This design was run with a modified .lib file in place of the original IHP SG13G2 PDK's. Gate delays, capacitances and power were changed (see the excerpt below), so these are not the results of the original IHP SG13G2. The PDK's .lef, .gds and wire RC files are unchanged.

## src/rtl/mdu_arbiter.sv

```systemverilog
// mdu_arbiter: shares one multi-cycle MDU between NUM_REQ requesters.
// A round-robin pick in IDLE latches the winner's op/operands, pulses the
// MDU once, waits for its ready level, then returns the result to the owner.
// Only one operation is ever in flight.
module mdu_arbiter #(
  parameter int NUM_REQ = 2
) (
  input  logic                    clk,
  input  logic                    rst,
  input  logic [NUM_REQ-1:0]      req_valid_i,
  input  logic [3*NUM_REQ-1:0]    req_op_i,
  input  logic [32*NUM_REQ-1:0]   req_rs1_i,
  input  logic [32*NUM_REQ-1:0]   req_rs2_i,
  input  logic [NUM_REQ-1:0]      req_kill_i,
  output logic [NUM_REQ-1:0]      req_ready_o,
  output logic [NUM_REQ-1:0]      resp_valid_o,
  output logic [31:0]             resp_data_o,
  output logic                    busy_o,
  output logic                    mdu_valid_o,
  output logic [2:0]              mdu_op_o,
  output logic [31:0]             mdu_rs1_o,
  output logic [31:0]             mdu_rs2_o,
  input  logic                    mdu_ready_i,
  input  logic [31:0]             mdu_rd_i
);

  localparam int PW = (NUM_REQ > 1) ? $clog2(NUM_REQ) : 1;

  typedef enum logic [1:0] {
    IDLE  = 2'd0,
    ISSUE = 2'd1,
    WAIT  = 2'd2,
    RESP  = 2'd3
  } state_t;

  state_t              state, state_n;
  logic [PW-1:0]       rr_ptr;
  logic [PW-1:0]       owner;
  logic                killed;
  logic [31:0]         result;

  logic [NUM_REQ-1:0]  eligible;
  logic                gnt_found;
  logic [PW-1:0]       gnt_idx;
  logic [PW-1:0]       gnt_next;
  logic [NUM_REQ-1:0]  gnt_oh;
  logic [NUM_REQ-1:0]  resp_oh;

  // Round-robin search: first eligible index at or after rr_ptr, wrapping.
  always_comb begin
    int          cand;
    logic [PW-1:0] cand_idx;
    eligible  = req_valid_i & ~req_kill_i;
    gnt_found = 1'b0;
    gnt_idx   = '0;
    cand      = 0;
    cand_idx  = '0;
    for (int i = 0; i < NUM_REQ; i++) begin
      cand = int'(rr_ptr) + i;
      if (cand >= NUM_REQ) cand = cand - NUM_REQ;
      cand_idx = PW'(cand);
      if (!gnt_found && eligible[cand_idx]) begin
        gnt_found = 1'b1;
        gnt_idx   = cand_idx;
      end
    end
    gnt_next = (gnt_idx == PW'(NUM_REQ - 1)) ? '0 : gnt_idx + PW'(1);
  end

  // Next-state and strobe decode; ready is gated by reset so nothing is
  // ever acknowledged on a cycle that will be discarded.
  always_comb begin
    state_n = state;
    gnt_oh  = '0;
    resp_oh = '0;
    case (state)
      IDLE: begin
        if (gnt_found) begin
          state_n = ISSUE;
          if (!rst) gnt_oh[gnt_idx] = 1'b1;
        end
      end
      ISSUE: state_n = WAIT;
      WAIT:  if (mdu_ready_i) state_n = RESP;
      RESP: begin
        state_n = IDLE;
        if (!killed && !req_kill_i[owner]) resp_oh[owner] = 1'b1;
      end
      default: state_n = IDLE;
    endcase
  end

  assign req_ready_o  = gnt_oh;
  assign resp_valid_o = resp_oh;
  assign resp_data_o  = (|resp_oh) ? result : 32'd0;
  assign busy_o       = (state != IDLE);
  assign mdu_valid_o  = (state == ISSUE);

  // State register.
  always_ff @(posedge clk) begin
    if (rst) state <= IDLE;
    else     state <= state_n;
  end

  // Grant bookkeeping, operand capture, kill tracking and result capture.
  always_ff @(posedge clk) begin
    if (rst) begin
      rr_ptr    <= '0;
      owner     <= '0;
      killed    <= 1'b0;
      result    <= '0;
      mdu_op_o  <= '0;
      mdu_rs1_o <= '0;
      mdu_rs2_o <= '0;
    end else begin
      if (state == IDLE && gnt_found) begin
        owner     <= gnt_idx;
        rr_ptr    <= gnt_next;
        killed    <= 1'b0;
        mdu_op_o  <= req_op_i[3*int'(gnt_idx) +: 3];
        mdu_rs1_o <= req_rs1_i[32*int'(gnt_idx) +: 32];
        mdu_rs2_o <= req_rs2_i[32*int'(gnt_idx) +: 32];
      end
      // The MDU op cannot be cancelled, so a flush only suppresses delivery.
      if ((state == ISSUE || state == WAIT) && req_kill_i[owner])
        killed <= 1'b1;
      if (state == WAIT && mdu_ready_i)
        result <= mdu_rd_i;
    end
  end

  a_ready_onehot: assert property (@(posedge clk) disable iff (rst)
    $onehot0(req_ready_o));
  a_resp_onehot: assert property (@(posedge clk) disable iff (rst)
    $onehot0(resp_valid_o));
  a_no_ready_busy: assert property (@(posedge clk) disable iff (rst)
    busy_o |-> (req_ready_o == '0));

endmodule
```

## config.mk

```make
export PLATFORM = ihp-sg13g2
export DESIGN_NAME = mdu_arbiter
export DESIGN_NICKNAME = d
export VERILOG_FILES = /design/src/rtl/mdu_arbiter.sv
export SDC_FILE = /design/constraint.sdc
export NUM_CORES = 1
export LEC_CHECK = 0
export ABC_CLOCK_PERIOD_IN_PS = 2500
export BUFFER_PORTS_ARGS = -buffer_cell sg13g2_buf_2
export CAP_MARGIN = 20
export CORE_MARGIN = 20
export CORE_UTILIZATION = 28
export CTS_CLUSTER_DIAMETER = 120
export DETAILED_ROUTE_END_ITERATION = 7
export LIB_FILES = /design/modified/sg13g2_stdcell_typ_1p20V_25C.lib
export PLACE_DENSITY = 0.5
export RECOVER_POWER = 25
export SYNTH_ARGS = -nofsm -noshare
export SYNTH_HDL_FRONTEND = slang
export SYNTH_SLANG_ARGS = --single-unit
```

## constraint.sdc

```tcl
create_clock -name clk -period 2.5 [get_ports clk]
set_clock_uncertainty 0.05 [all_clocks]
set_input_delay 0.125 -clock clk [delete_from_list [all_inputs] [get_ports clk]]
set_output_delay 0.125 -clock clk [all_outputs]
set_load 0.05 [all_outputs]
```

## ihp-sg13g2_excerpts/config.mk

```make
# Some lines of ihp-sg13g2/config.mk
# The design's config.mk overrides what is set with ?=.
export DONT_USE_CELLS += \
sg13g2_lgcp_1 \
sg13g2_sighold \
sg13g2_slgcp_1 \
sg13g2_dfrbp_2
export CORE_MARGIN ?= 17.5
export PLACE_DENSITY ?= 0.65
export MIN_ROUTING_LAYER    ?= Metal2
export MAX_ROUTING_LAYER    ?= Metal5
```

## ihp-sg13g2_excerpts/tech.lef

```lef
# Some lines of ihp-sg13g2/lef/sg13g2_tech.lef
LAYER Metal2
  TYPE ROUTING ;
  DIRECTION VERTICAL ;
  PITCH 0.48 ;
  WIDTH 0.20 ;
END Metal2
LAYER Metal3
  TYPE ROUTING ;
  DIRECTION HORIZONTAL ;
  PITCH 0.42 ;
  WIDTH 0.20 ;
END Metal3
LAYER Metal4
  TYPE ROUTING ;
  DIRECTION VERTICAL ;
  PITCH 0.48 ;
  WIDTH 0.20 ;
END Metal4
LAYER Metal5
  TYPE ROUTING ;
  DIRECTION HORIZONTAL ;
  PITCH 0.42 ;
  WIDTH 0.20 ;
END Metal5
# Some lines of ihp-sg13g2/lef/sg13g2_stdcell.lef
SITE CoreSite
  CLASS CORE ;
  SIZE 0.48 BY 3.78 ;
END CoreSite
```

## ihp-sg13g2_excerpts/setRC.tcl

```tcl
# Some lines of ihp-sg13g2/setRC.tcl
# kohm/um and pF/um, for estimates until the routed wires are extracted.
set_layer_rc -layer Metal2 -resistance 2.53519E-03 -capacitance 1.69121E-04
set_layer_rc -layer Metal3 -resistance 1.54329E-03 -capacitance 1.82832E-04
set_layer_rc -layer Metal4 -resistance 6.31424E-04 -capacitance 1.66454E-04
set_layer_rc -layer Metal5 -resistance 6.84051E-04 -capacitance 8.57431E-05
set_wire_rc -signal -resistance 2.07259E-03 -capacitance 1.73072E-04
set_wire_rc -clock -resistance 2.48603E-03 -capacitance 1.44812E-04
```

## ihp-sg13g2_excerpts/modified/cells.lib

```liberty
/* modified .lib: these are not the original PDK's values */
/* An excerpt, not the whole library; the values are the modified ones that the flow read. It holds,
   for a selection of cell families, the type with the most total area after synthesis of run 1.
   Some cells of the worst setup path after synthesis of run 1 are included. Delay tables are given
   for some arcs of that path, cut to the rows and columns near its slews and loads. Of an arc's
   conditions, only those that set its delay on the path are kept. The other tables are samples, cut
   to their first index points. Other cells, attributes and tables are omitted. */
/* /design/modified/sg13g2_stdcell_typ_1p20V_25C.lib (modified) */
library (sg13g2_stdcell_typ_1p20V_25C) {
  delay_model : table_lookup;
  capacitive_load_unit (1,pf);
  leakage_power_unit : "1pW";
  time_unit : "1ns";
  voltage_unit : "1V";
  input_threshold_pct_fall : 50;
  input_threshold_pct_rise : 50;
  nom_voltage : 1.2;
  output_threshold_pct_fall : 50;
  output_threshold_pct_rise : 50;
  slew_lower_threshold_pct_fall : 20;
  slew_lower_threshold_pct_rise : 20;
  slew_upper_threshold_pct_fall : 80;
  slew_upper_threshold_pct_rise : 80;
  power_lut_template (POWER_7x7ds1) {
    variable_1 : input_transition_time;
    variable_2 : total_output_net_capacitance;
  }
  lu_table_template (TIMING_DELAY_7x7ds1) {
    variable_1 : input_net_transition;
    variable_2 : total_output_net_capacitance;
  }
  power_lut_template (passive_POWER_7x1ds1) {
    variable_1 : input_transition_time;
  }
  cell (sg13g2_a21o_1) {
    area : 12.7008;
    pin (X) {
      direction : "output";
      function : "((A1*A2)+B1)";
      timing () {
        related_pin : "B1";
        timing_sense : positive_unate;
        timing_type : combinational;
        when : "(A1 * !A2)";
        cell_fall (TIMING_DELAY_7x7ds1) {
          index_1 ("0.0966, 0.174");
          index_2 ("0.001, 0.0234");
          values ( \
            "0.182599, 0.279427", \
            "0.217775, 0.316866" \
          );
        }
      }
    }
    pin (A1) {
      direction : "input";
      capacitance : 0.00296216;
    }
    pin (A2) {
      direction : "input";
      capacitance : 0.00306;
    }
    pin (B1) {
      direction : "input";
      capacitance : 0.00286848;
    }
  }
  cell (sg13g2_a221oi_1) {
    area : 14.5152;
    cell_leakage_power : 173.642;
    pin (Y) {
      direction : "output";
      function : "!((A1*A2)+(B1*B2)+C1)";
      internal_power () {
        related_pin : "C1";
        rise_power (POWER_7x7ds1) {
          index_1 ("0.0186, 0.0966");
          index_2 ("0.001, 0.0234");
          values ( \
            "0.00337672, 0.00365984", \
            "0.0032469, 0.0034433" \
          );
        }
      }
    }
    pin (A1) {
      direction : "input";
      capacitance : 0.00323354;
    }
    pin (A2) {
      direction : "input";
      capacitance : 0.00327269;
    }
    pin (B1) {
      direction : "input";
      capacitance : 0.00318774;
    }
    pin (B2) {
      direction : "input";
      capacitance : 0.00329244;
    }
    pin (C1) {
      direction : "input";
      capacitance : 0.00311293;
    }
  }
  cell (sg13g2_and2_1) {
    area : 9.072;
    cell_leakage_power : 232.561;
    pin (X) {
      direction : "output";
      function : "(A*B)";
      timing () {
        related_pin : "A";
        timing_sense : positive_unate;
        timing_type : combinational;
        cell_rise (TIMING_DELAY_7x7ds1) {
          index_1 ("0.0186, 0.0966");
          index_2 ("0.001, 0.0234, 0.039");
          values ( \
            "0.0981203, 0.199921, 0.264602", \
            "0.145761, 0.249003, 0.313571" \
          );
        }
      }
    }
    pin (A) {
      direction : "input";
      capacitance : 0.00378841;
    }
    pin (B) {
      direction : "input";
      capacitance : 0.00377882;
    }
  }
  cell (sg13g2_buf_16) {
    area : 45.36;
    pin (X) {
      direction : "output";
      function : "A";
      timing () {
        related_pin : "A";
        timing_sense : positive_unate;
        timing_type : combinational;
        cell_fall (TIMING_DELAY_7x7ds1) {
          index_1 ("0.0186, 0.0966");
          index_2 ("0.001, 0.3744");
          values ( \
            "0.100365, 0.206", \
            "0.15925, 0.266942" \
          );
        }
      }
    }
    pin (A) {
      direction : "input";
      capacitance : 0.0196074;
    }
  }
  cell (sg13g2_buf_8) {
    area : 23.5872;
    cell_leakage_power : 1163.72;
    pin (X) {
      direction : "output";
      function : "A";
    }
    pin (A) {
      direction : "input";
      capacitance : 0.00985065;
    }
  }
  cell (sg13g2_dfrbpq_1) {
    area : 48.9888;
    cell_leakage_power : 571.778;
    pin (Q) {
      direction : "output";
      function : "IQ";
      timing () {
        related_pin : "CLK";
        timing_sense : non_unate;
        timing_type : rising_edge;
        cell_fall (TIMING_DELAY_7x7ds1) {
          index_1 ("0.0186, 0.0966, 0.174");
          index_2 ("0.001, 0.0234, 0.039");
          values ( \
            "0.282342, 0.382686, 0.446028", \
            "0.351166, 0.451741, 0.515333", \
            "0.397434, 0.497956, 0.561479" \
          );
        }
      }
    }
    pin (CLK) {
      direction : "input";
      capacitance : 0.00337901;
      internal_power () {
        rise_power (passive_POWER_7x1ds1) {
          index_1 ("0.0186, 0.0966");
          values ( \
            "0.0143608, 0.0138587" \
          );
        }
      }
    }
    pin (D) {
      direction : "input";
      capacitance : 0.00173194;
    }
    pin (RESET_B) {
      direction : "input";
      capacitance : 0.00620573;
    }
    ff (IQ,IQN) {
      clear : "RESET_B'";
      clocked_on : "CLK";
      next_state : "D";
    }
  }
  cell (sg13g2_inv_1) {
    area : 5.4432;
    cell_leakage_power : 51.0326;
    pin (Y) {
      direction : "output";
      function : "!(A)";
      timing () {
        related_pin : "A";
        timing_sense : negative_unate;
        timing_type : combinational;
        cell_rise (TIMING_DELAY_7x7ds1) {
          index_1 ("0.0186, 0.0966");
          index_2 ("0.001, 0.0234, 0.039");
          values ( \
            "0.0324922, 0.134137, 0.202456", \
            "0.0629368, 0.201259, 0.2723" \
          );
        }
      }
    }
    pin (A) {
      direction : "input";
      capacitance : 0.00421515;
    }
  }
  cell (sg13g2_mux2_1) {
    area : 18.144;
    cell_leakage_power : 236.485;
    pin (X) {
      direction : "output";
      function : "(!S*A0)+(S*A1)";
      timing () {
        related_pin : "A0";
        timing_sense : positive_unate;
        timing_type : combinational;
        cell_rise (TIMING_DELAY_7x7ds1) {
          index_1 ("0.0186, 0.0966");
          index_2 ("0.001, 0.0234, 0.039");
          values ( \
            "0.0964255, 0.182619, 0.236797", \
            "0.13977, 0.226369, 0.280665" \
          );
        }
      }
    }
    pin (A0) {
      direction : "input";
      capacitance : 0.0040596;
    }
    pin (A1) {
      direction : "input";
      capacitance : 0.00421153;
    }
    pin (S) {
      direction : "input";
      capacitance : 0.00737345;
    }
  }
  cell (sg13g2_nand2_1) {
    area : 7.2576;
    cell_leakage_power : 117.806;
    pin (Y) {
      direction : "output";
      function : "!(A*B)";
      timing () {
        related_pin : "A";
        timing_sense : negative_unate;
        timing_type : combinational;
        cell_rise (TIMING_DELAY_7x7ds1) {
          index_1 ("0.0186, 0.0966, 0.174");
          index_2 ("0.001, 0.0234, 0.039");
          values ( \
            "0.0368032, 0.140714, 0.210756", \
            "0.0708031, 0.209811, 0.282351", \
            "0.0877705, 0.264559, 0.345763" \
          );
        }
      }
      internal_power () {
        related_pin : "B";
        rise_power (POWER_7x7ds1) {
          index_1 ("0.0186, 0.0966, 0.174");
          index_2 ("0.001, 0.0234");
          values ( \
            "0.00201406, 0.00216639", \
            "0.00185655, 0.00202584", \
            "0.00197667, 0.00196217" \
          );
        }
      }
    }
    pin (A) {
      direction : "input";
      capacitance : 0.00337654;
    }
    pin (B) {
      direction : "input";
      capacitance : 0.0034844;
    }
  }
  cell (sg13g2_nor3_1) {
    area : 9.072;
    cell_leakage_power : 109.347;
    pin (Y) {
      direction : "output";
      function : "!(A+B+C)";
      timing () {
        related_pin : "C";
        timing_sense : negative_unate;
        timing_type : combinational;
        cell_rise (TIMING_DELAY_7x7ds1) {
          index_1 ("0.0186, 0.0966");
          index_2 ("0.039, 0.0648");
          values ( \
            "0.45532, 0.716969", \
            "0.490065, 0.752433" \
          );
        }
      }
    }
    pin (A) {
      direction : "input";
      capacitance : 0.00388416;
    }
    pin (B) {
      direction : "input";
      capacitance : 0.00389872;
    }
    pin (C) {
      direction : "input";
      capacitance : 0.0037394;
    }
  }
  cell (sg13g2_or2_2) {
    area : 10.8864;
    cell_leakage_power : 181.569;
    pin (X) {
      direction : "output";
      function : "(A+B)";
      timing () {
        related_pin : "A";
        timing_sense : positive_unate;
        timing_type : combinational;
        cell_fall (TIMING_DELAY_7x7ds1) {
          index_1 ("0.0186, 0.0966");
          index_2 ("0.0468, 0.078");
          values ( \
            "0.290566, 0.345448", \
            "0.336086, 0.391462" \
          );
        }
      }
    }
    pin (A) {
      direction : "input";
      capacitance : 0.0031438;
    }
    pin (B) {
      direction : "input";
      capacitance : 0.00292305;
    }
  }
  cell (sg13g2_tiehi) {
    area : 7.2576;
    cell_leakage_power : 63.8727;
    pin (L_HI) {
      direction : "output";
      function : "1";
    }
  }
  cell (sg13g2_xnor2_1) {
    area : 14.5152;
    cell_leakage_power : 288.255;
    pin (Y) {
      direction : "output";
      function : "!(A^B)";
      timing () {
        related_pin : "A";
        timing_sense : non_unate;
        timing_type : combinational;
        cell_rise (TIMING_DELAY_7x7ds1) {
          index_1 ("0.0186, 0.0966");
          index_2 ("0.001, 0.0234");
          values ( \
            "0.100089, 0.343004", \
            "0.150766, 0.402193" \
          );
        }
      }
    }
    pin (A) {
      direction : "input";
      capacitance : 0.0059591;
    }
    pin (B) {
      direction : "input";
      capacitance : 0.00539361;
    }
  }
}
```

The following results are with the modified .lib, not the original.
-- After elaboration in Yosys (flattened, before gate mapping)
Cells that the tools add are included.
- bits in registers: 104
- bits in latches: 0
- memory bits (writable): 0
- memory bits (read-only): 0
- input bits: 173
- memories kept: 0
- add/subtract/negate cells: 4
- multipliers: 1
- div/mod/pow operators: 0
- magnitude comparators: 8
- equal/unequal tests: 5
- shift operators: 3
- muxes and demuxes: 28
- bitwise logic cells: 2
- reductions and logical operators: 16
- operators by type and width (cell ; number):
    variable part select 64 x 7 -> 32 bit ; 2
    two-way mux 32 bit ; 1
    two-way mux 1 bit ; 17
    two-way mux 2 bit ; 7
    < comparator 1 x 2 -> 1 bit, second input constant ; 4
    one-hot mux 2 bit (4 select lines) ; 1
    logical AND 1 bit ; 7
    variable part select 6 x 4 -> 3 bit ; 1
    equality test 2 bit, second input constant ; 2
    != test 2 bit, second input constant ; 2
    nonzero test 2 bit ; 2
    zero test 1 bit ; 3
    multiplier 2 x 1 -> 3 bit, first input constant ; 1
    adder 1 x 1 -> 2 bit, second input constant ; 1
    bitwise AND 2 bit ; 1
    demux 1 bit (select 1 bit) ; 2
    equality test 2 x 1 -> 1 bit, second input constant ; 1
    greater-or-equal comparator 1 bit, second input constant ; 2
    greater-or-equal comparator 1 x 2 -> 1 bit, second input constant ; 1
    greater-or-equal comparator 2 bit, second input constant ; 1
    zero test 2 bit ; 1
    inverter 2 bit ; 1
    AND reduction 2 bit ; 1
    OR reduction 2 bit ; 1
    other kinds (3) ; 4

-- Depth between registers and ports, before layout
Gate-level depths: netlist of run 1.
- depth in word-level cells: 15
- gate-level depth with buffers: 8
- gate-level depth less buffers: 4

-- Least setup slack after synthesis of run 1
No wires, ideal clock.
- kind: reg-to-output
- from: register state[1]
- to: output req_ready_o[0]
- arrival: 2076 ps
- slack: 249 ps
- stages on the path, launching flop included: 8
- path buffers: 4
- path through: dfrbpq_1 > buf_8 > or2_2 > a21o_1 > buf_8 > buf_16 > buf_8 > nor3_1
- cells in the longest elaborated chain, start to end: 2
- RTL lines (item ; RTL line ; text):
    start, declared ; 36 ; state_t state, state_n;
    start signal, assigned ; 102 ; else state <= state_n;
    zero test 2 bit ; 76 ; case (state)
    two-way mux 2 bit ; 76 ;
    end, declared ; 15 ; output logic [NUM_REQ-1:0] req_ready_o,
Every way passes these cells.

-- Worst setup path in the final report of run 1
- from: register state[0]
- to: output resp_data_o[0]
- cells in the longest elaborated chain, start to end: 4
- RTL lines (item ; RTL line ; text):
    equality test 2 bit ; 76 ;
    two-way mux 2 bit ; 76 ;
    OR reduction 2 bit ; 95 ; assign resp_data_o = (|resp_oh) ? result : 32'd0;
    two-way mux 32 bit ; 95 ;
    end, declared ; 17 ; output logic [31:0] resp_data_o,
Every way passes these cells.

-- The excerpt's cells in the synthesized netlist of run 1
- cells by type (cell ; number ; area of all instances (sq um)):
    dfrbpq_1 ; 104 ; 5094.8
    a221oi_1 ; 67 ; 972.5
    nand2_1 ; 134 ; 972.5
    buf_8 ; 24 ; 566.1
    inv_1 ; 70 ; 381.0
    and2_1 ; 33 ; 299.4
    buf_16 ; 1 ; 45.4
    nor3_1 ; 5 ; 45.4
    a21o_1 ; 3 ; 38.1
    mux2_1 ; 1 ; 18.1
    xnor2_1 ; 1 ; 14.5
    or2_2 ; 1 ; 10.9
    tiehi ; 1 ; 7.3
    types not in the excerpt (12) ; 145 ; 1349.9
    all cells ; 590 ; 9815.9

-- Cell delays on the worst setup path before layout of run 1
No wires, ideal clock.
- kind: reg-to-output
- clock arrival at the launching flip-flop: 0.0000 ns
- arcs (cell ; arc ; edge in and out ; slew at the input (ns) ; fanout ; load (pF) ; arc delay (ns)):
    dfrbpq_1 ; CLK to Q ; rise to fall ; 0.0000 ; 1 ; 0.0097 ; 0.3048
    buf_8 ; A to X ; fall to fall ; 0.0721 ; 7 ; 0.0254 ; 0.1546
    or2_2 ; A to X ; fall to fall ; 0.0426 ; 4 ; 0.0598 ; 0.3275
    a21o_1 ; B1 to X ; fall to fall ; 0.1708 ; 1 ; 0.0097 ; 0.2547
    buf_8 ; A to X ; fall to fall ; 0.0740 ; 3 ; 0.0330 ; 0.1604
    buf_16 ; A to X ; fall to fall ; 0.0471 ; 10 ; 0.0969 ; 0.1492
    buf_8 ; A to X ; fall to fall ; 0.0552 ; 10 ; 0.0327 ; 0.1458
    nor3_1 ; C to Y ; fall to rise ; 0.0459 ; 1 ; 0.0500 ; 0.5792
- arrival: 2.0761 ns
- required time: 2.3250 ns
- slack: 0.2489 ns

The following results are with the modified .lib, not the original.
==> impl_metrics.toml, run 1 <==
[outcome]
outcome = "complete, but fails checks"
violations = "max-fanout violations"

[drt]
num_vias = 6084
wl_um = 32100
drc = 0
routedWlPerCell_um = 26.7
wl_metal4_um = 752
drt_first_pass_iters = 4
wl_metal3_um = 15100
postRouteAntennaNets = 0
wl_metal2_um = 16200
first_iter_violations = 265
routed_via_density = 5.07

[yosys]
yosys_warnings = 1
synth_area_sq_um = 9820
yosysUniqueCellTypes = 25
synth.avg_cell_area_sq_um = 16.6
yosysMostFrequentCell = "nand2_1"
synth_seq_cells = 104
yosysTopAreaCellShare_pct = 51.9
yosysTopAreaCell = "dfrbpq_1"
synth-main-ff-cell = "dfrbpq_1"
seq_area_frac_synth_pct = 51.9
synth_area_leaders = "dfrbpq_1, a221oi_1, nand2_1"
synth_common_cells = "nand2_1, dfrbpq_1, a21oi_1"
synthCells = 590

[clock_network]
clk_pin_slew_ns = 0.06
cts_tree = "done"
clockBufferDepth = 2
cts-buffers-inserted = 17
htreeDepth = 4
clk_latency_ns = 0.54
clock-sinks = 104
cts-root-buf = "buf_8"

[sta]
finalHoldViolations = 0
tightest_slew_ns = 0.399
slew_viol_final = 0
rsz0062_at_grt = "true"
fanout_violations = 1
fmax_ghz = 0.406
post-route-min-period_ns = 2.46
setup_viol = 0
relSlewSlack_pct = 84.1
finalSetupTns_ns = 0
period_share_pct = 98.5

[power_and_ir_drop]
p_sw_mw = 1.22
combPwrFrac_pct = 17.2
power_density_nw_per_um2 = 357
p_total_mw = 6.09
p_seq_share_pct = 53.0
power.internal_mw = 4.87
ir_drop_mv = 6.72
p_leak_nw = 1440
sw_frac_of_total_pct = 20.0
clkPwrFrac_pct = 29.8

[layout]
final_util_pct = 50.3
fillCellCount = 1930
antenna_cells = 0
syn_to_final_growth_pct = 73.6
num-nets-final = 1366
drive_gt1_share_pct = 25.1

[floorplan]
core_sq_um = 33900
tap-cell-count = 0
initial_utilization_pct = 29.0
ios = 278
fp.dieW_um = 227
fp.dieArea_sq_um = 51600
die_h_um = 227
num_rows = 48

[placed_design]
gp_congestion = 0.617
dp_hpwl_um = 23900
io_buffers = 277

[setup_path]
path_max_fanout = 6
worstSetupPathType = "register to output port"
cp-start-kind = "register"
endpoint_kind = "output port"
cp.required_ns = 2.33
cp.arrival_ns = 2.29

[global_routing]
grt_pass1_wl_um = 46200
gr-total-overflow = 0
grt_max_degree = 17
grt_pass1_vias = 6584
antenna_found_initial = 0
grtUsageTotal_pct = 8.06

[job]
maxCapViolCount = 0

[min_path]
hp-class = "input port to register"
==> metrics by stage <==
stage	setup WS, ns	instances	instance area, sq um	hold WS (ns)
2_1_floorplan	0.249	693	10600	0.272
3_3_place_gp	0.135	1000	12900	0.392
3_5_place_dp	0.115	1000	12900	0.400
4_1_cts	0.00370	1197	16600	0.0383
5_1_grt	-0.0996	1199	17000	0.0950
6_report	0.0381	1199	17000	0.0716
==> final timing paths <==
kind | start | to | slack, ns | depth (start not counted)
worst max register to register | state[1] | mdu_rs1_o[1] | 0.13 | 6
worst min register to register | result[4] | result[4] | 0.54 | 2
worst max-delay path | state[0] | resp_data_o[0] | 0.04 | 7
worst min-delay path | req_valid_i[1] | state[0] | 0.07 | 5
==> cells by family (layout without fill, tap and decap cells) <==
family / after synthesis / in the layout / share of synthesized area (%)
xor gates and xnor gates: 1 / 1 / 0.148
buffers and inverters: 125 / 631 / 12.9
AOI/OAI and AO/OA: 176 / 176 / 20.3
other: 1 / 104 / 0.0739
and+or+nand+nor: 182 / 182 / 14.5
muxes: 1 / 1 / 0.185
DFF: 104 / 104 / 51.9
==> registers in the layout, indices dropped and copies added (netlist names) <==
name and cells:
mdu_rs1_o 32, mdu_rs2_o 32, result 32, mdu_op_o 3, state 2, killed 1, owner 1, rr_ptr 1
==> power by group through the flow <==
stage | Combinational [mW] | Clock [mW] | Sequential (mW)
after floorplan | 0.396 | 0 | 3.48
after global placement | 0.852 | 0 | 3.28
after detailed placement | 0.851 | 0 | 3.28
after CTS | 1.05 | 1.86 | 3.23
after global routing | 1.12 | 1.92 | 3.24
final | 1.05 | 1.82 | 3.23
==> per-layer routing <==
layer	GRT usage [%]	up-vias	part of all wire [%]
Metal2	18.8	2776	51
Metal4	0.0940	0	2.3
Metal1	-	3197	-
Metal3	13.9	111	47
Metal5	0	-	0
==> critical path: stages (launching register included) <==
cell	delay, ns
dfrbpq_1	0.35
buf_2	0.18
nand3b_1	0.29
nor2_2	0.14
buf_8	0.21
buf_2	0.18
and2_1	0.20
buf_8	0.19
==> layout by cell type, fill, tap and decap left out, types with 2 or more instances in the layout <==
master / Yosys / layout
nor2b_1: 4 / 4
a21oi_2: 4 / 4
inv_1: 70 / 70
nor3_1: 5 / 5
buf_1: 11 / 105
buf_16: 1 / 18
a21oi_1: 101 / 101
and2_1: 33 / 29
dlygate4sd3_1: 0 / 168
a221oi_1: 67 / 67
dfrbpq_1: 104 / 104
nand2_1: 134 / 133
buf_8: 24 / 39
and2_2: 0 / 4
buf_2: 15 / 229
a21o_1: 3 / 2
tiehi: 1 / 104
buf_4: 4 / 2
==> cell type report <==
cell class | instances | area (sq um) | area share, %
tie cells | 104 | 755 | 4.43
repair buffers | 536 | 6530 | 38.3
clock buffers | 25 | 822 | 4.82
multi-input cells | 360 | 3460 | 20.3
inverters | 70 | 381 | 2.24
flip-flops and latches | 104 | 5090 | 29.9
==> what timing repair did <==
action	CTS	global route
pin swaps	2	2
endpoints found under the hold margin	101	0
setup buffers	4	2
setup endpoints to repair	31	65
gates resized for setup	25	74
hold buffers	168	0
No activity file was read; power rests on OpenSTA's default activity.
==> inputs of run 2 (changes only) <==
--- a/constraint.sdc
+++ b/constraint.sdc
@@ -4,2 +4,2 @@
 set_output_delay 0.125 -clock clk [all_outputs]
-set_load 0.05 [all_outputs]
+set_load 0.01 [all_outputs]
The following results are with the modified .lib, not the original.
==> run 2 against run 1 <==
  * The flow still finishes with violations (max-fanout violations)
  * Register-to-register slack improved by 0.03 ns
  * Power fell by 3.5%
  * Critical path type unchanged
  * Die area is the same
  * Via count shrank 0.13%
  * Maximum frequency increased by 1.1%
==> impl_metrics.toml, run 2 (synthesis results as in run 1) <==
[power_and_ir_drop]
p_total_mw = 5.88
power.internal_mw = 4.86
clkPwrFrac_pct = 30.8
ir_drop_mv = 5.94
p_seq_share_pct = 55.0
p_sw_mw = 1.02
sw_frac_of_total_pct = 17.3
p_leak_nw = 1430
combPwrFrac_pct = 14.3
power_density_nw_per_um2 = 356

[drt]
num_vias = 6076
postRouteAntennaNets = 0
drc = 0
wl_metal2_um = 16300
drt_first_pass_iters = 4
wl_metal4_um = 1090
wl_metal3_um = 14600
routed_via_density = 5.05
wl_um = 31900
routedWlPerCell_um = 26.5
first_iter_violations = 280

[global_routing]
grtUsageTotal_pct = 8.11
grt_pass1_vias = 6515
grt_max_degree = 17
grt_pass1_wl_um = 46900
antenna_found_initial = 0
gr-total-overflow = 0

[sta]
relSlewSlack_pct = 83.4
post-route-min-period_ns = 2.44
rsz0062_at_grt = "true"
finalSetupTns_ns = 0
fanout_violations = 1
period_share_pct = 97.4
finalHoldViolations = 0
setup_viol = 0
slew_viol_final = 0
fmax_ghz = 0.411
tightest_slew_ns = 0.417

[layout]
multiInputGateArea_sq_um = 3450
final_util_pct = 48.7
fillCellCount = 2001
fin_cells = 1204
fin_area_sq_um = 16500
antenna_cells = 0
final_cell_mix = "buf_2, dlygate4sd3_1, nand2_1"
final_common_cell = "buf_2"
num-nets-final = 1371
final-seq-area_sq_um = 5100
largestRegisters = "mdu_rs1_o (32), mdu_rs2_o (32), result (32)"
syn_to_final_growth_pct = 68.1
drive_gt1_share_pct = 24.1

[floorplan]
fp.dieArea_sq_um = 51600
ios = 278
die_h_um = 227
num_rows = 48
fp.dieW_um = 227
initial_utilization_pct = 29.0
core_sq_um = 33900
tap-cell-count = 0

[clock_network]
clock-sinks = 104
htreeDepth = 4
cts-root-buf = "buf_8"
cts-buffers-inserted = 17
clk_pin_slew_ns = 0.06
clockBufferDepth = 2
clk_latency_ns = 0.55
cts_tree = "done"

[min_path]
min_from = "req_valid_i[1]"
hp-class = "input port to register"
holdPathEnd = "state[0]"
min_path_cells = 5

[outcome]
outcome = "complete, but fails checks"
violations = "max-fanout violations"

[placed_design]
placedCellCount = 1007
dp_hpwl_um = 24100
io_buffers = 277
place_area_sq_um = 12900
gp_congestion = 0.614

[setup_path]
rr_endpoint = "result[2]"
worstSetupPathType = "register to output port"
cp-start-kind = "register"
r2r_slack_ns = 0.16
cp.required_ns = 2.33
endpoint_kind = "output port"
r2r_cells = 7
regToRegStartpoint = "state[1]"
path_max_fanout = 5
cp.arrival_ns = 2.26
critPathLaunch = "state[1]"

[job]
maxCapViolCount = 0
## run 2: changes by cell type in the layout (fill, tap and decap cells not counted), sizes merged
cell / delta
dlygate4sd3: -1
buf: +6
## run 2: through the flow
stage	setup slack, ns	hold slack, ns
2_1_floorplan	0.596	0.245
3_3_place_gp	0.194	0.392
3_5_place_dp	0.153	0.398
4_1_cts	0.0166	0.0238
5_1_grt	-0.104	0.0570
6_report	0.0641	0.0604
## run 2: area by class of cell
type	instances	area share (%)
inverters	70	2.31
multi-input cells	360	20.9
repair buffers	541	36.3
tie cells	104	4.57
flip-flops and latches	104	30.9
clock buffers	25	4.98
## run 2: worst max-delay path by stage
stage                                  to  slack, ns  depth (start not counted)
after detailed placement      mdu_op_o[0]       0.15                          7
after global routing       resp_data_o[0]      -0.10                          7
after global placement        mdu_op_o[2]       0.19                          6
final                     resp_data_o[11]       0.06                          7
after CTS                 resp_data_o[13]       0.02                          7
after floorplan             mdu_rs1_o[12]       0.60                          8
## run 2: metal layers
metal	track usage, %	up-vias	share of wire [%]
Metal2	19.5	2731	51
Metal1	-	3201	-
Metal4	0.342	2	3.4
Metal3	13.3	142	46
Metal5	0	-	0.0031
## run 2: timing repair
action	4_1_cts	5_1_grt
endpoints found under the setup margin	31	43
gates resized for setup	7	9
setup buffers	4	1
hold endpoints to repair	100	0
hold buffers	167	0
pin swaps	2	3
## run 2: power by group through the flow
stage                     clock network (mW)  logic [mW]  registers, mW
final                                   1.81       0.839           3.23
after global routing                    1.92       0.917           3.24
after CTS                               1.86       0.849           3.23
after detailed placement                   0       0.653           3.29
after global placement                     0       0.651           3.28
after floorplan                            0       0.381           3.30
## run 2: critical path, cell delays in order (launching register included)
cell	delay, ns
dfrbpq_1	0.35
buf_2	0.15
nand3b_1	0.23
nor2_2	0.28
buf_8	0.24
buf_8	0.13
and2_1	0.15
buf_2	0.18
==> inputs of run 3 (changes only) <==
CORE_UTILIZATION = 25   (was 28)
PLACE_DENSITY = 0.45   (was 0.5)
SLEW_MARGIN = 20   (was not set)
The following results are with the modified .lib, not the original.
==> run 3 against run 2 <==
  * The flow still finishes with violations (max-fanout violations)
  * Flip-flop and latch count stayed put
  * Sequential share of layout area is 0.074 points lower
  * Power increased by 0.29%
  * Global-route usage fell by 0.86 points
  * Register-to-register slack better by 0.07 ns
  * Cell count decreased by 0.42%
  * Non-clock buffer count fell by 5
  * Die area increased by 9.8%
  * Sequential power hardly changed
  * Combinational power about the same
  * Clock-buffer cell count unchanged
  * Wire length decreased by 2.4%
  * Critical path type unchanged
  * Largest power group unchanged
==> impl_metrics.toml, run 3 (synthesis results as in run 1) <==
[outcome]
outcome = "complete, but fails checks"
violations = "max-fanout violations"

[floorplan]
ios = 278
num_rows = 51
fp.dieArea_sq_um = 56700
initial_utilization_pct = 25.7
core_sq_um = 38100
tap-cell-count = 0
fp.dieW_um = 238
die_h_um = 238

[drt]
wl_metal2_um = 15900
postRouteAntennaNets = 0
wl_metal4_um = 468
drc = 0
wl_um = 31200
num_vias = 5958
routed_via_density = 4.97
routedWlPerCell_um = 26.0
first_iter_violations = 324
drt_first_pass_iters = 4
wl_metal3_um = 14800

[placed_design]
dp_slack_ns = 0.202
gp_congestion = 0.601
dp_hpwl_um = 24400
io_buffers = 277
placedCellCount = 1002

[global_routing]
grt_pass1_vias = 6527
grt_pass1_wl_um = 46500
antenna_found_initial = 0
grt_max_degree = 17
gr-total-overflow = 0
grtUsageTotal_pct = 7.26

[min_path]
min_path_cells = 5
hp-class = "input port to register"

[sta]
fin_ws_ns = 0.110
tightest_slew_ns = 0.310
fmax_ghz = 0.418
relSlewSlack_pct = 87.6
fanout_violations = 1
period_share_pct = 95.6
finalHoldViolations = 0
rsz0062_at_grt = "true"
slew_viol_final = 0
setup_viol = 0
post-route-min-period_ns = 2.39

[setup_path]
cp.arrival_ns = 2.21
endpoint_kind = "output port"
slowest_stage = "dfrbpq_2"
crit_buf_inv = 3
crit_path_frequent_cell = "buf_2"
r2r_slack_ns = 0.23
cp_num_cells = 6
cp.required_ns = 2.33
path_max_fanout = 6
worstSetupPathType = "register to output port"
cp-start-kind = "register"
cpLargestDelayFamily = "simple AND/OR/NAND/NOR gates"
cp_slowest_stage_delay_ns = 0.38
cp_cell_sequence = "buf_8 > nand3b_1 > nor2_2 > buf_2 > and2_1 > buf_2"
r2r_cells = 7

[clock_network]
cts_tree = "done"
clk_latency_ns = 0.55
clk_pin_slew_ns = 0.06
cts-root-buf = "buf_8"
cts-buffers-inserted = 17
clock-sinks = 104
htreeDepth = 4
clockBufferDepth = 2

[layout]
num-nets-final = 1366
largestRegisters = "mdu_rs1_o (32), mdu_rs2_o (32), result (32)"
fin_cells = 1199
drive_gt1_share_pct = 25.2
syn_to_final_growth_pct = 68.5
antenna_cells = 0
final_cell_mix = "buf_2, dlygate4sd3_1, nand2_1"
final_common_cell = "buf_2"

[job]
maxCapViolCount = 0

[power_and_ir_drop]
power_density_nw_per_um2 = 356
p_leak_nw = 1710
ir_drop_mv = 5.59
p_total_mw = 5.89
## run 3: tightest hold or removal path, stage by stage
cell	delay (ns)
buf_2	0.11
nand2b_2	0.11
a21oi_1	0.13
a21oi_1	0.09
nor3_1	0.06
## run 3: layout make-up
cell class	count	area [sq um]
Sequential cell	104	5100
Timing Repair Buffer	536	6030
Tie cell	104	755
Clock buffer	25	822
Multi-Input combinational cell	360	3450
Inverter	70	381
Fill cell	2386	21600
## run 3: path summary, 6_finish.rpt
check                               startpoint        endpoint
worst min register to register      result[18]      result[18]
worst min-delay path            req_valid_i[1]        state[0]
worst max register to register        state[0]    mdu_rs1_o[4]
worst max-delay path                  state[0]  resp_data_o[1]
## run 3: timing repair
item,4_1_cts,5_1_grt
gates resized for setup,14,11
setup endpoints to repair,31,54
hold buffers,168,0
setup buffers,4,0
pin swaps,2,6
endpoints found under the hold margin,100,0
## run 3: metrics by stage
step | instance area [sq um] | TNS, ns | hold WS, ns | util (%)
CTS | 16600 | 0 | 0.0399 | 43.5
finish | 16500 | 0 | 0.0903 | 43.4
global route | 16500 | -0.482 | 0.0864 | 43.4
global placement | 12900 | 0 | 0.389 | 33.9
floorplan | 10600 | 0 | 0.245 | -
detailed placement | 12900 | 0 | 0.395 | 33.9
## run 3: metal layers
layer   track usage, %  part of all wire [%]
Metal2            17.1                    51
Metal3            12.3                    47
Metal4           0.130                   1.5
Metal5               0                     0
## run 3: report_power, final
group	total, mW	internal (mW)	switching [mW]
Clock	1.83	1.24	0.584
Combinational	0.841	0.456	0.384
Sequential	3.23	3.17	0.0585
